**src/rtl/symbol_word_packer.sv**
```systemverilog
// Packs SYM_W-bit symbols MSB-first into SYMS_PER_WORD-symbol words over valid/ready streams.
// Optional PACKER_WORD_CNT_EN adds a saturating 32-bit count of delivered words (word_cnt).
module symbol_word_packer #(
   parameter int SYM_W = 8,
   parameter int SYMS_PER_WORD = 4,
   localparam int WORD_W = SYM_W * SYMS_PER_WORD,
   localparam int CNT_W = $clog2(SYMS_PER_WORD + 1)
) (
   input  logic              clk,
   input  logic              rst,
   input  logic              s_valid,
   output logic              s_ready,
   input  logic [SYM_W-1:0]  s_sym,
   input  logic              s_last,
   input  logic              flush,
   output logic              m_valid,
   input  logic              m_ready,
   output logic [WORD_W-1:0] m_word,
   output logic [CNT_W-1:0]  m_count,
   output logic              m_last
`ifdef PACKER_WORD_CNT_EN
   ,
   output logic [31:0]       word_cnt
`endif
);

   logic [WORD_W-1:0] acc_p0;
   logic [CNT_W-1:0]  cnt_p0;
   logic [WORD_W-1:0] acc_ins;
   logic [WORD_W-1:0] sym_msb;
   logic [CNT_W-1:0]  cnt_inc;
   logic              accept;
   logic              last_eff;
   logic              close_sym;
   logic              close_flush;

   assign s_ready = !m_valid || m_ready;
   assign accept  = s_valid && s_ready;
   // A flush arriving together with a symbol behaves as s_last on that symbol.
   assign last_eff = s_last || flush;

   always_comb begin
      sym_msb     = {s_sym, {(WORD_W - SYM_W){1'b0}}};
      acc_ins     = acc_p0 | (sym_msb >> (SYM_W * int'(cnt_p0)));
      cnt_inc     = cnt_p0 + CNT_W'(1);
      close_sym   = accept && ((cnt_inc == CNT_W'(SYMS_PER_WORD)) || last_eff);
      close_flush = !accept && flush && (cnt_p0 != '0) && s_ready;
   end

   // Stage p0 -> output holding register
   always_ff @(posedge clk) begin
      if (rst) begin
         acc_p0  <= '0;
         cnt_p0  <= '0;
         m_valid <= 1'b0;
         m_word  <= '0;
         m_count <= '0;
         m_last  <= 1'b0;
      end else if (close_sym) begin
         m_word  <= acc_ins;
         m_count <= cnt_inc;
         m_last  <= last_eff;
         m_valid <= 1'b1;
         acc_p0  <= '0;
         cnt_p0  <= '0;
      end else if (close_flush) begin
         m_word  <= acc_p0;
         m_count <= cnt_p0;
         m_last  <= 1'b1;
         m_valid <= 1'b1;
         acc_p0  <= '0;
         cnt_p0  <= '0;
      end else begin
         if (m_valid && m_ready) m_valid <= 1'b0;
         if (accept) begin
            acc_p0 <= acc_ins;
            cnt_p0 <= cnt_inc;
         end
      end
   end

`ifdef PACKER_WORD_CNT_EN
   function automatic logic [31:0] sat_inc32(input logic [31:0] v);
      return (v == 32'hFFFF_FFFF) ? v : v + 32'd1;
   endfunction

   always_ff @(posedge clk) begin
      if (rst) word_cnt <= '0;
      else if (m_valid && m_ready) word_cnt <= sat_inc32(word_cnt);
   end
`endif

endmodule

```
**config.mk**
```make
export PLATFORM = asap7
export DESIGN_NAME = symbol_word_packer
export DESIGN_NICKNAME = d
export VERILOG_FILES = /design/src/rtl/symbol_word_packer.sv
export SDC_FILE = /design/constraint.sdc
export NUM_CORES = 1
export LEC_CHECK = 0
export ABC_CLOCK_PERIOD_IN_PS = 165
export BUFFER_PORTS_ARGS = -buffer_cell BUFx2_ASAP7_75t_R
export CAP_MARGIN = 40
export CORE_MARGIN = 0.5
export CORE_UTILIZATION = 53
export CORNER = BC
export CTS_CLUSTER_DIAMETER = 30
export DETAILED_ROUTE_END_ITERATION = 10
export PLACE_DENSITY = 0.78
export SETUP_SLACK_MARGIN = 2.0
export SYNTH_ARGS = -nofsm -noshare
export SYNTH_HDL_FRONTEND = slang
export SYNTH_SLANG_ARGS = --single-unit
export TNS_END_PERCENT = 30
```
**constraint.sdc**
```tcl
# times in ps, capacitances in fF
create_clock -name clk -period 165 [get_ports clk]
set_clock_uncertainty 10 [all_clocks]
set_input_delay 16.5 -clock clk [delete_from_list [all_inputs] [get_ports clk]]
set_output_delay 16.5 -clock clk [all_outputs]
set_load 0.5 [all_outputs]
```
Word-level counts from Yosys, hierarchy flattened --
Cells that the tools add are included.
Word-level totals: bits in registers 72, bits in latches 0, memory bits (writable) 0, memory bits (read-only) 0, input bits 14, logic and storage cells 34, memories kept 0
Operators by class: add/subtract/negate cells 1, $mul 0, divide/modulo/power cells 0, magnitude comparators 0, eq/ne operators 1, shifts and indexed selects 1, multiplexer cells 9, bitwise gates (word level) 1, reduce and logical (&&, ||, !) cells 15
Operators by type and width (count):
- $mux W32 | 2
- $or A32 B32 Y32 | 1
- $shr A32 B6 Y32 | 1
- $logic_and A1 B1 Y1 | 6
- $mux W3 | 2
- $reduce_bool A3 Y1 | 2
- $mux W1 | 5
- $add A3 B1 Y3 const B | 1
- $eq A3 B3 Y1 const B | 1
- $logic_or A1 B1 Y1 | 3
- $reduce_or A3 Y1 | 1
- $logic_not A1 Y1 | 2
- $reduce_bool A2 Y1 | 1

Logic depth before layout (Yosys ltp) --
Gate-level depths: netlist (run 1).
depth in word-level cells 9, mapped depth 7, depth with buffers taken out 4

Least setup slack after synthesis (run 1) --
Ideal clock, no wire load.
path kind flip-flop to flip-flop, start point register cnt_p0[1], end point register m_word[29], arrival time 169.3 ps, data required time 144.9 ps, path slack -24.4 ps, cell stages (with the launch flop) 7, buffers on the path 2, period minus slack after synthesis 189.4 ps, cell sequence DFFHQNx1 > BUFx6f > AND2x4 > AO31x2 > BUFx3 > OR5x1 > OA211x2
On the way: longest elaborated chain between the ends 5, elaborated cells on any way between the ends 11
RTL lines:
- start, declared | line 28 | logic [CNT_W-1:0] cnt_p0;
- start signal, assigned | line 77 | cnt_p0 <= cnt_inc;
- $add A3 B1 Y3 | line 45 | cnt_inc = cnt_p0 + CNT_W'(1);
- $eq A3 B3 Y1 | line 46 | close_sym = accept && ((cnt_inc == CNT_W'(SYMS_PER_WORD)) || last_eff);
- $logic_or A1 B1 Y1 | line 46
- $logic_and A1 B1 Y1 | line 46
- $mux W32 or $reduce_bool A2 Y1 (tied branches)
- end signal, assigned | line 60 | m_word <= acc_ins;
- end signal, assigned | line 67 | m_word <= acc_p0;
- end, declared | line 18 | output logic [WORD_W-1:0] m_word,
Several ways; a longest one is shown, not always the timed one. A chain may end at the register's enable or synchronous reset.

Worst setup path in the final report (run 1) --
start point register cnt_p0[0], end point register m_word[18]
The elaborated chain is that of the path after synthesis.

==> impl_table.tex, run 1 <==
\begin{tabular}{lr}
\hline
Metric & Value \\
\hline
\multicolumn{2}{l}{\textbf{Setup path}} \\
\quad Peak fanout along the critical path & 10 \\
\quad Family of cells with the greatest summed delay on the critical path & simple AND/OR/NAND/NOR gates \\
\quad Cell count along the critical path & 5 \\
\quad Critical path buffer and inverter count & 1 \\
\quad Worst reg2reg path depth & 5 \\
\quad Slowest stage cell on the critical path & DFFHQNx2 \\
\quad Critical path cell sequence & AND3x1 -> OR4x2 -> BUFx6f -> OA211x2 -> AOI211x1 \\
\quad Critical Setup Path Class & reg2reg \\
\quad Startpoint class of the critical path & flop \\
\quad Endpoint type of the worst setup path & flop \\
\quad Required @ worst endpoint & 188 ps \\
\quad Data arrival at the endpoint of the critical path & 214 ps \\
\quad Max incr delay on CP & $\sim$51 ps \\
\multicolumn{2}{l}{\textbf{Finish}} \\
\quad Area growth from synthesis to final layout & 25.52\% \\
\quad Antenna Diode Count & 0 \\
\quad Most common cell after layout, fill and taps aside & BUFx2 \\
\quad Summed area of non-filler cells in the final layout & 65.19 um2 \\
\quad Fraction of final layout cells sized beyond drive strength 1 & 0.4867 \\
\quad Top library cells by usage in the layout, fill and taps aside & 81 x BUFx2, 68 x DFFHQNx1, 56 x INVx1, 35 x BUFx3, 29 x OA211x2 \\
\quad Number of nets in the layout & around 500 \\
\quad Post-Route Utilization & 0.6824 \\
\quad Final Non-Filler Cells & 561 \\
\multicolumn{2}{l}{\textbf{CTS}} \\
\quad Clock buffer count from CTS & 9 \\
\quad Clock sink count & roughly 70 \\
\quad H-Tree Depth & 3 \\
\quad Clk slew on worst S/H paths & $\sim$27 ps \\
\quad Cell chosen for the clock root & BUFx2 \\
\quad Latest clock arrival within the worst-skew pair & 47 ps \\
\quad CTS max path bufs & 2 \\
\quad Clock tree from TritonCTS & built \\
\multicolumn{2}{l}{\textbf{Detailed routing}} \\
\quad Total via count in the routed design & 3880 \\
\quad Sum of routed wire length over all layers & 1103 um \\
\quad Number of detailed-route iterations in the first pass & 4 \\
\quad Number of remaining DRC errors & 0 \\
\quad Via-per-instance ratio & a little under 7 \\
\quad M4 wirelength from detailed routing & 100 um \\
\quad Highest metal used & M5 \\
\quad Number of nets still failing antenna checks after routing & 0 \\
\quad Violation count after the first detailed-route iteration & 129 \\
\quad Routed WL per cell & 1.966 um \\
\quad Amount of wire on M3 after detailed routing & $\sim$560 um \\
\quad M2 routed wirelength after detailed routing & approximately 420 um \\
\multicolumn{2}{l}{\textbf{Job}} \\
\quad Max-cap violations & 0 \\
\multicolumn{2}{l}{\textbf{Power}} \\
\quad Total power draw & about 1.7 mW \\
\quad Worst voltage drop across the vdd grid & around 9.8 mV \\
\quad Leakage power figure & 41.34 nW \\
\quad Power per cell area & 25610 nW/um2 \\
\multicolumn{2}{l}{\textbf{Yosys}} \\
\quad Biggest area contributors in the synthesized netlist & DFFHQNx1 40\%, AOI211x1 8.4\%, OA211x2 6.5\%, AOI21x1 6.1\%, OA21x2 5.1\% \\
\quad Post-synthesis sequential area ratio & 0.4043 \\
\quad Share of Yosys cell area claimed by the top area cell type & 0.4043 \\
\quad Most instantiated flip-flop cell in the synthesis netlist & DFFHQNx1 \\
\quad Cell type with the largest total area after synthesis & DFFHQNx1 \\
\quad Proportion of register bits with asynchronous set or reset after synthesis & 0 \\
\quad Synth Cell Area & 51.93 um2 \\
\quad Number of library cell types mapped by synthesis & 28 \\
\quad Syn Inst Count & 380 \\
\quad Flops \& latches, synth & 72 \\
\quad Syn Nets & 394 \\
\quad Syn\_area\_per\_cell & roughly 0.14 um2 \\
\quad Synth warn & 1 \\
\multicolumn{2}{l}{\textbf{Placement}} \\
\quad Half-perimeter wire length of the detailed placement result & 735.5 um \\
\quad Final weighted congestion in routability-driven placement & approximately 0.53 \\
\quad Total placed instance area & between 50 and 60 um2 \\
\quad Buffers added on ports & a little over 50 \\
\quad Placed Instances & about 510 \\
\multicolumn{2}{l}{\textbf{Timing}} \\
\quad Transition time of the tightest slew-check pin & 69.47 ps \\
\quad Slew Viols, Final & 0 \\
\quad Total count of hold-check failures in the final report & 0 \\
\quad Clock period minus worst slack & 190.6 ps \\
\quad Final setup margin & -25.62 ps \\
\quad Worst slew margin relative to its limit & 0.7829 \\
\quad Setup repair after global routing missed its margin & true \\
\quad Final Cycle Share & 1.155 \\
\quad Setup Viol. Count Final & 74 \\
\quad F\_max & 5.246 GHz \\
\quad Tightest hold margin & 2.592 ps \\
\multicolumn{2}{l}{\textbf{Global route}} \\
\quad Largest net degree at the start of global routing & 25 \\
\quad Wire length of the first global-routing pass & between 1500 and 2000 um \\
\quad Overall routing resource usage & 0.1110 \\
\quad Overflow after GRT & 0 \\
\quad Number of global-route vias before repair & 3540 \\
\multicolumn{2}{l}{\textbf{Floorplan}} \\
\quad Die Outline Area & 118.8 um2 \\
\quad Horiz. Die Dim & between 10 and 15 um \\
\quad Total I/O pin count & 52 \\
\quad Height of the chip & approximately 11 um \\
\quad Placeable core region & 95.53 um2 \\
\quad Initial cell density of the core & 0.5437 \\
\quad Site Rows & 36 \\
\multicolumn{2}{l}{\textbf{Status}} \\
\quad Status & finished with violations \\
\quad Violations in the final reports & negative setup slack \\
\multicolumn{2}{l}{\textbf{Hold path}} \\
\quad Path class of the lowest-slack min-delay path & in2reg \\
\quad Instance count along the most critical hold path & 5 \\
\hline
\end{tabular}
==> worst reg2reg max path: stages, from the launching register on <==
cell	delay, ps
DFFHQNx2	51
AND3x1	21
OR4x2	38
BUFx6f	21
OA211x2	27
AOI211x1	10
==> worst paths after layout <==
kind	start	endpoint	slack, ps
setup / recovery	cnt_p0[0]$_SDFFE_PP0P_	m_word[18]$_SDFFE_PP0P_	-26
hold / removal	s_sym[5]	acc_p0[5]$_SDFFE_PP0P_	3
setup reg to reg	cnt_p0[0]$_SDFFE_PP0P_	m_word[18]$_SDFFE_PP0P_	-26
hold reg to reg	acc_p0[22]$_SDFFE_PP0P_	acc_p0[22]$_SDFFE_PP0P_	27
==> what timing repair did <==
action | CTS | global route
hold buffers | 19 | 0
gates resized for setup | 10 | 25
setup buffers | 5 | 7
endpoints found under the hold margin | 34 | 0
gates cloned | 0 | 4
pin swaps | 5 | 9
setup endpoints to repair | 73 | 74
==> where the power goes <==
part | switching (mW) | internal (mW)
clock | 0.230 | 0.272
combinational | 0.203 | 0.221
sequential | 0.0222 | 0.721
==> kinds of logic (layout without fill, tap and decap cells) <==
logic type | Yosys count | after routing | share of synthesized area
DFF | 72 | 72 | 0.4043
AOI/OAI and AO/OA | 128 | 128 | 0.3313
xor gates and xnor gates | 1 | 1 | 0.003088
buffers and inverters | 96 | 204 | 0.1145
and+or+nand+nor | 83 | 84 | 0.1468
==> cell usage after synthesis (2+ instances only) <==
| library cell | instances |
|---|---|
| OA31x2 | 10 |
| INVx2 | 2 |
| NOR2x1 | 21 |
| OR3x1 | 7 |
| BUFx3 | 9 |
| BUFx6f | 4 |
| OA211x2 | 29 |
| BUFx2 | 19 |
| OR2x2 | 4 |
| DFFHQNx1 | 72 |
| AOI211x1 | 25 |
| OR4x1 | 2 |
| AO32x1 | 2 |
| AO21x1 | 3 |
| INVx1 | 57 |
| OAI21x1 | 3 |
| OA21x2 | 26 |
| OR5x1 | 9 |
| BUFx4f | 5 |
| AOI21x1 | 27 |
| NAND2x1 | 25 |
| AO31x2 | 2 |
| AND3x1 | 12 |
==> registers in the layout, summed over array words and instances (netlist names) <==
signal / cells
acc_p0: 32
cnt_p0: 3
m_count: 3
m_last: 1
m_valid: 1
m_word: 32
==> layout make-up <==
type                            instances  area (um2)
Tap cell                               72       2.100
Inverter                               59       2.683
Clock buffer                           16       1.895
Sequential cell                        72       21.05
Multi-Input combinational cell        213       25.60
Fill cell                             472       30.34
Timing Repair Buffer                  129       11.85
==> per-layer routing <==
layer,vias up,track usage
M4,33,0.02210
M3,230,0.2261
M2,2110,0.2534
M5,0,0.03677
M6,0,0
M7,-,0
M1,1507,-
==> metrics by stage <==
| step | setup WS, ps | TNS [ps] |
|---|---|---|
| after floorplan | -21.49 | -879.4 |
| after global placement | -21.31 | -1070 |
| after detailed placement | -23.39 | -1208 |
| after CTS | -21.46 | -1096 |
| after global routing | -28.28 | -1545 |
| final | -25.62 | -1237 |
No activity file was read; power rests on OpenSTA's default activity.
==> run 2: changes to the inputs <==
--- a/config.mk
+++ b/config.mk
@@ -5,14 +5,15 @@
 export SDC_FILE = /design/constraint.sdc
 export NUM_CORES = 1
 export LEC_CHECK = 0
-export ABC_CLOCK_PERIOD_IN_PS = 165
+export ABC_CLOCK_PERIOD_IN_PS = 240
 export BUFFER_PORTS_ARGS = -buffer_cell BUFx2_ASAP7_75t_R
 export CAP_MARGIN = 40
 export CORE_MARGIN = 0.5
-export CORE_UTILIZATION = 53
+export CORE_UTILIZATION = 55
 export CORNER = BC
 export CTS_CLUSTER_DIAMETER = 30
 export DETAILED_ROUTE_END_ITERATION = 10
+export GPL_TIMING_DRIVEN = 1
 export PLACE_DENSITY = 0.78
 export SETUP_SLACK_MARGIN = 2.0
 export SYNTH_ARGS = -nofsm -noshare
==> constraint.sdc (replaced) <==
# times in ps, capacitances in fF
create_clock -name clk -period 240 [get_ports clk]
set_clock_uncertainty 10 [all_clocks]
set_input_delay 24 -clock clk [delete_from_list [all_inputs] [get_ports clk]]
set_output_delay 24 -clock clk [all_outputs]
set_load 0.5 [all_outputs]
==> impl_table.tex, run 2 (synthesis results as in run 1) <==
\begin{tabular}{lr}
\hline
Metric & Value \\
\hline
\multicolumn{2}{l}{\textbf{Status}} \\
\quad Status & completed \\
\multicolumn{2}{l}{\textbf{Timing}} \\
\quad Total negative slack & 0 ps \\
\quad Worst slew margin relative to its limit & 0.7916 \\
\quad Tightest hold margin & 0.6180 ps \\
\quad F\_max & 4.607 GHz \\
\quad Clock period minus worst slack & 217.0 ps \\
\quad Final setup margin & roughly 23 ps \\
\quad Setup repair after global routing missed its margin & false \\
\quad Slew Viols, Final & 0 \\
\quad Total count of hold-check failures in the final report & 0 \\
\quad Transition time of the tightest slew-check pin & roughly 67 ps \\
\quad Setup Viol. Count Final & 0 \\
\quad Final Cycle Share & 0.9044 \\
\multicolumn{2}{l}{\textbf{CTS}} \\
\quad Number of resized instances in the post-cts repair step & 0 \\
\quad Clock buffer count from CTS & 9 \\
\quad Clock sink count & 72 \\
\quad H-Tree Depth & 3 \\
\quad Cell chosen for the clock root & BUFx2 \\
\quad Post-CTS Setup Repair Bufs & 0 \\
\quad Clk slew on worst S/H paths & 27 ps \\
\quad CTS max path bufs & 2 \\
\quad Latest clock arrival within the worst-skew pair & approximately 48 ps \\
\quad Clock tree from TritonCTS & built \\
\multicolumn{2}{l}{\textbf{Power}} \\
\quad Leakage power figure & 33.23 nW \\
\quad Clock network power share & 0.319 \\
\quad Switching part of the total & 0.2792 \\
\quad Worst voltage drop across the vdd grid & 5.689 mV \\
\quad Share of total power in sequential cells & 0.467 \\
\quad Switching power of the nets & 306.2 uW \\
\quad Power share of the combinational group & 0.214 \\
\quad Power per cell area & 18680 nW/um2 \\
\quad P\_int & 790.5 uW \\
\multicolumn{2}{l}{\textbf{Global route}} \\
\quad Number of global-route vias before repair & 3300 \\
\quad Overall routing resource usage & 0.1075 \\
\quad Overflow after GRT & 0 \\
\quad Wire length of the first global-routing pass & 1545 um \\
\quad Largest net degree at the start of global routing & 26 \\
\multicolumn{2}{l}{\textbf{Setup path}} \\
\quad Critical path cell sequence & NOR2x1 -> AO21x1 -> AND3x2 -> BUFx3 -> OA211x2 \\
\quad Flop-to-flop setup slack & 23 ps \\
\quad Startpoint class of the critical path & flop \\
\quad Slowest stage cell on the critical path & DFFHQNx1 \\
\quad End of the worst register-to-register path & m\_word[31]\$\_SDFFE\_PP0P\_ \\
\quad Max incr delay on CP & approximately 64 ps \\
\quad Required @ worst endpoint & around 270 ps \\
\quad Worst R2R Start & cnt\_p0[1]\$\_SDFFE\_PP0P\_ \\
\quad Peak fanout along the critical path & 18 \\
\quad Worst reg2reg path depth & 5 \\
\quad Data arrival at the endpoint of the critical path & around 250 ps \\
\quad Endpoint type of the worst setup path & flop \\
\quad Critical Setup Path Class & reg2reg \\
\multicolumn{2}{l}{\textbf{Floorplan}} \\
\quad Site Rows & 35 \\
\quad Horiz. Die Dim & 10.72 um \\
\quad Placeable core region & 91.34 um2 \\
\quad Initial cell density of the core & 0.5686 \\
\quad Die Outline Area & around 110 um2 \\
\quad Height of the chip & 10.72 um \\
\quad Total I/O pin count & 52 \\
\multicolumn{2}{l}{\textbf{Detailed routing}} \\
\quad Routed WL per cell & about 1.9 um \\
\quad Number of detailed-route iterations in the first pass & 3 \\
\quad Total via count in the routed design & around 3600 \\
\quad Via-per-instance ratio & 7.067 \\
\quad Violation count after the first detailed-route iteration & 132 \\
\quad Sum of routed wire length over all layers & 944 um \\
\quad Number of remaining DRC errors & 0 \\
\quad Number of nets still failing antenna checks after routing & 0 \\
\multicolumn{2}{l}{\textbf{Job}} \\
\quad Max-cap violations & 0 \\
\multicolumn{2}{l}{\textbf{Finish}} \\
\quad Largest registers in the final layout & acc\_p0: 32 flops, m\_word: 32 flops \\
\quad Antenna Diode Count & 0 \\
\quad Fraction of final layout cells sized beyond drive strength 1 & 0.3955 \\
\quad Number of nets in the layout & 449 \\
\quad Post-Route Utilization & 0.6428 \\
\quad Area growth from synthesis to final layout & 13.05\% \\
\quad Filler Cell Count & 482 \\
\quad Most common cell after layout, fill and taps aside & BUFx2 \\
\quad Top library cells by usage in the layout, fill and taps aside & 78 x BUFx2, 72 x DFFHQNx1, 57 x INVx1, 29 x OA211x2, 27 x AOI21x1 \\
\multicolumn{2}{l}{\textbf{Placement}} \\
\quad Worst setup timing slack at the placement stage & 21.47 ps \\
\quad Final weighted congestion in routability-driven placement & about 0.57 \\
\quad Half-perimeter wire length of the detailed placement result & $\sim$670 um \\
\quad Buffers added on ports & 51 \\
\multicolumn{2}{l}{\textbf{Hold path}} \\
\quad Worst Hold Endpoint & acc\_p0[28]\$\_SDFFE\_PP0P\_ \\
\quad Instance count along the most critical hold path & 4 \\
\quad Hold Startpoint & s\_sym[4] \\
\quad Path class of the lowest-slack min-delay path & in2reg \\
\hline
\end{tabular}
run 2: cell count changes in the layout (fill, tap and decap cells not counted), sizes merged:
cell  change
AND3      -1
BUF      -50
INV       +2
run 2: per-stage QoR:
step                      std cells  power, mW  cell area [um2]
after floorplan                 380     0.7209            51.93
after global placement          477     0.7570            55.55
after detailed placement        477     0.7594            55.55
after CTS                       510      1.100            58.71
after global routing            510      1.126            58.71
final                           510      1.097            58.71
run 2: what timing repair did:
action | 4_1_cts | 5_1_grt
setup endpoints to repair | 0 | 0
hold endpoints to repair | 23 | 0
hold buffers | 17 | 0
run 2: power by group through the flow:
stage               sequential (mW)  clock [mW]  combinational (mW)
floorplan                     0.527           0               0.194
global placement              0.530           0               0.227
detailed placement            0.531           0               0.229
CTS                           0.513       0.352               0.236
global route                  0.515       0.365               0.246
finish                        0.513       0.350               0.235
run 2: critical path: cells and delay by family (launching register included):
kind / cells / cell delay, ps
DFF: 1 / 64
and+or+nand+nor: 2 / 51
AOI/OAI and AO/OA: 2 / 56
buffers and inverters: 1 / 26
run 2: worst max path at each step:
stage | start | to | slack (ps) | cells after the start
floorplan | cnt_p0[1]$_SDFFE_PP0P_ | m_word[29]$_SDFFE_PP0P_ | 51 | 6
global placement | cnt_p0[1]$_SDFFE_PP0P_ | m_word[31]$_SDFFE_PP0P_ | 26 | 5
detailed placement | cnt_p0[1]$_SDFFE_PP0P_ | m_word[31]$_SDFFE_PP0P_ | 21 | 5
CTS | cnt_p0[1]$_SDFFE_PP0P_ | m_word[31]$_SDFFE_PP0P_ | 22 | 5
global route | cnt_p0[1]$_SDFFE_PP0P_ | m_word[31]$_SDFFE_PP0P_ | 19 | 5
finish | cnt_p0[1]$_SDFFE_PP0P_ | m_word[31]$_SDFFE_PP0P_ | 23 | 5
run 2: area by class of cell:
class,count,area (um2),area share
Multi-Input combinational cell,212,24.99,0.4256
Sequential cell,72,21.00,0.3576
Timing Repair Buffer,81,6.153,0.1048
Inverter,59,2.610,0.04445
Tap cell,70,2.041,0.03477
Clock buffer,14,1.750,0.02980
Clock inverter,2,0.1750,0.002980
run 2: per-layer routing:
| metal | wire length, um | part of all wire | track usage | vias up |
|---|---|---|---|---|
| M1 | - | - | - | 1407 |
| M2 | 370 | 0.39 | 0.2691 | 1928 |
| M3 | 444 | 0.47 | 0.2031 | 232 |
| M4 | 107 | 0.11 | 0.02419 | 35 |
| M5 | 22 | 0.023 | 0.02919 | 2 |
| M6 | 0 | 0 | 0 | 0 |
| M7 | 0 | 0 | 0 | - |
==> run 3: changes to the inputs <==
--- a/config.mk
+++ b/config.mk
@@ -11,7 +11,8 @@
 export CORE_MARGIN = 0.5
 export CORE_UTILIZATION = 55
 export CORNER = BC
-export CTS_CLUSTER_DIAMETER = 30
+export CTS_BUF_LIST = BUFx2_ASAP7_75t_R
+export CTS_CLUSTER_DIAMETER = 10
 export DETAILED_ROUTE_END_ITERATION = 10
 export GPL_TIMING_DRIVEN = 1
 export PLACE_DENSITY = 0.78
==> impl_table.tex, run 3 (synthesis results as in run 1) <==
\begin{tabular}{lr}
\hline
Metric & Value \\
\hline
\multicolumn{2}{l}{\textbf{Detailed routing}} \\
\quad Number of remaining DRC errors & 0 \\
\quad M4 wirelength from detailed routing & 114 um \\
\quad Routed WL per cell & 1.841 um \\
\quad Violation count after the first detailed-route iteration & between 100 and 150 \\
\quad Number of detailed-route iterations in the first pass & 3 \\
\quad M2 routed wirelength after detailed routing & 368 um \\
\quad Number of nets still failing antenna checks after routing & 0 \\
\quad Total via count in the routed design & between 3000 and 4000 \\
\quad Highest metal used & M5 \\
\quad Sum of routed wire length over all layers & 939 um \\
\quad Amount of wire on M3 after detailed routing & 438 um \\
\quad Via-per-instance ratio & 7.010 \\
\multicolumn{2}{l}{\textbf{Global route}} \\
\quad Wire length of the first global-routing pass & 1538 um \\
\quad Number of global-route vias before repair & 3286 \\
\quad Overall routing resource usage & 0.1078 \\
\quad Largest net degree at the start of global routing & 26 \\
\quad Overflow after GRT & 0 \\
\multicolumn{2}{l}{\textbf{Power}} \\
\quad Power per cell area & 16960 nW/um2 \\
\quad Worst voltage drop across the vdd grid & 4.280 mV \\
\quad Leakage power figure & $\sim$32 nW \\
\quad Total power draw & $\sim$980 uW \\
\multicolumn{2}{l}{\textbf{Finish}} \\
\quad Antenna Diode Count & 0 \\
\quad Filler Cell Count & 481 \\
\quad Summed area of non-filler cells in the final layout & 57.96 um2 \\
\quad Fraction of final layout cells sized beyond drive strength 1 & 0.3955 \\
\quad Area growth from synthesis to final layout & 11.59\% \\
\quad Largest registers in the final layout & acc\_p0: 32 flops, m\_word: 32 flops \\
\quad Post-Route Utilization & 0.6345 \\
\quad Number of nets in the layout & around 450 \\
\quad Most common cell after layout, fill and taps aside & BUFx2 \\
\quad Final Non-Filler Cells & 510 \\
\quad Top library cells by usage in the layout, fill and taps aside & 78 x BUFx2, 72 x DFFHQNx1, 57 x INVx1, 29 x OA211x2, 27 x AOI21x1 \\
\multicolumn{2}{l}{\textbf{CTS}} \\
\quad Clk slew on worst S/H paths & around 26 ps \\
\quad H-Tree Depth & 3 \\
\quad Post-CTS Setup Repair Bufs & 0 \\
\quad CTS max path bufs & 2 \\
\quad Latest clock arrival within the worst-skew pair & 47 ps \\
\quad Clock sink count & 72 \\
\quad Number of resized instances in the post-cts repair step & 0 \\
\quad Clock tree from TritonCTS & built \\
\quad Clock buffer count from CTS & 9 \\
\quad Cell chosen for the clock root & BUFx2 \\
\multicolumn{2}{l}{\textbf{Timing}} \\
\quad Tightest hold margin & 0.4901 ps \\
\quad F\_max & between 4 and 5 GHz \\
\quad Slew Viols, Final & 0 \\
\quad Total count of hold-check failures in the final report & 0 \\
\quad Setup repair after global routing missed its margin & false \\
\quad Total negative slack & 0 ps \\
\quad Final Cycle Share & 0.9043 \\
\quad Final setup margin & roughly 23 ps \\
\quad Transition time of the tightest slew-check pin & 68.81 ps \\
\quad Clock period minus worst slack & 217.0 ps \\
\quad Setup Viol. Count Final & 0 \\
\quad Worst slew margin relative to its limit & 0.7850 \\
\multicolumn{2}{l}{\textbf{Hold path}} \\
\quad Worst Hold Endpoint & acc\_p0[28]\$\_SDFFE\_PP0P\_ \\
\quad Path class of the lowest-slack min-delay path & in2reg \\
\quad Hold Startpoint & s\_sym[4] \\
\quad Instance count along the most critical hold path & 4 \\
\multicolumn{2}{l}{\textbf{Setup path}} \\
\quad Worst R2R Start & cnt\_p0[1]\$\_SDFFE\_PP0P\_ \\
\quad Family of cells with the greatest summed delay on the critical path & flip-flops \\
\quad Critical path cell sequence & NOR2x1 -> AO21x1 -> AND3x2 -> BUFx3 -> OA211x2 \\
\quad Startpoint class of the critical path & flop \\
\quad Worst reg2reg path depth & 5 \\
\quad Flop-to-flop setup slack & 23 ps \\
\quad Peak fanout along the critical path & 16 \\
\quad Data arrival at the endpoint of the critical path & 246 ps \\
\quad End of the worst register-to-register path & m\_word[29]\$\_SDFFE\_PP0P\_ \\
\quad Cell count along the critical path & 5 \\
\quad Required @ worst endpoint & 269 ps \\
\quad Critical Setup Path Class & reg2reg \\
\quad Max incr delay on CP & 65 ps \\
\quad Slowest stage cell on the critical path & DFFHQNx1 \\
\quad Critical path buffer and inverter count & 1 \\
\quad Endpoint type of the worst setup path & flop \\
\multicolumn{2}{l}{\textbf{Floorplan}} \\
\quad Site Rows & 35 \\
\quad Horiz. Die Dim & roughly 11 um \\
\quad Initial cell density of the core & 0.5686 \\
\quad Placeable core region & 91.34 um2 \\
\quad Total I/O pin count & 52 \\
\quad Height of the chip & 10.72 um \\
\quad Die Outline Area & roughly 110 um2 \\
\multicolumn{2}{l}{\textbf{Placement}} \\
\quad Final weighted congestion in routability-driven placement & roughly 0.57 \\
\quad Worst setup timing slack at the placement stage & 21.47 ps \\
\quad Total placed instance area & 55.55 um2 \\
\quad Half-perimeter wire length of the detailed placement result & 671.8 um \\
\quad Placed Instances & 477 \\
\quad Buffers added on ports & 51 \\
\multicolumn{2}{l}{\textbf{Status}} \\
\quad Status & completed \\
\multicolumn{2}{l}{\textbf{Job}} \\
\quad Max-cap violations & 0 \\
\hline
\end{tabular}
==> run 3: final cells by class <==
cell class                      instances  area (um2)  share of cell area
Timing Repair Buffer                   81       6.153              0.1062
Clock inverter                          6      0.4374            0.007547
Inverter                               59       2.610             0.04503
Tap cell                               70       2.041             0.03522
Sequential cell                        72       21.00              0.3623
Clock buffer                           10      0.7290             0.01258
Multi-Input combinational cell        212       24.99              0.4312
==> run 3: power breakdown <==
part           switching (mW)  internal (mW)
Sequential             0.0170          0.496
Combinational           0.122          0.112
Clock                   0.168         0.0680
Total                   0.307          0.676
==> run 3: what timing repair did <==
| action | 4_1_cts | 5_1_grt |
|---|---|---|
| hold endpoints to repair | 23 | 0 |
| hold buffers | 17 | 0 |
| setup endpoints to repair | 0 | 0 |
==> run 3: routing by layer <==
metal	up-vias	track usage
M3	232	0.2017
M4	29	0.03357
M7	-	0
M6	0	0
M5	0	0.02470
M1	1407	-
M2	1907	0.2674
==> run 3: worst max path at each step <==
stage | startpoint | endpoint | slack (ps)
after floorplan | cnt_p0[1]$_SDFFE_PP0P_ | m_word[29]$_SDFFE_PP0P_ | 51
after global placement | cnt_p0[1]$_SDFFE_PP0P_ | m_word[31]$_SDFFE_PP0P_ | 26
after detailed placement | cnt_p0[1]$_SDFFE_PP0P_ | m_word[31]$_SDFFE_PP0P_ | 21
after CTS | cnt_p0[1]$_SDFFE_PP0P_ | m_word[31]$_SDFFE_PP0P_ | 23
after global routing | cnt_p0[1]$_SDFFE_PP0P_ | m_word[31]$_SDFFE_PP0P_ | 20
final | cnt_p0[1]$_SDFFE_PP0P_ | m_word[29]$_SDFFE_PP0P_ | 23
==> run 3: tightest hold or removal path, cell delays in order <==
cell and delay (ps):
BUFx2 11, BUFx2 19, AOI21x1 9, NOR2x1 6
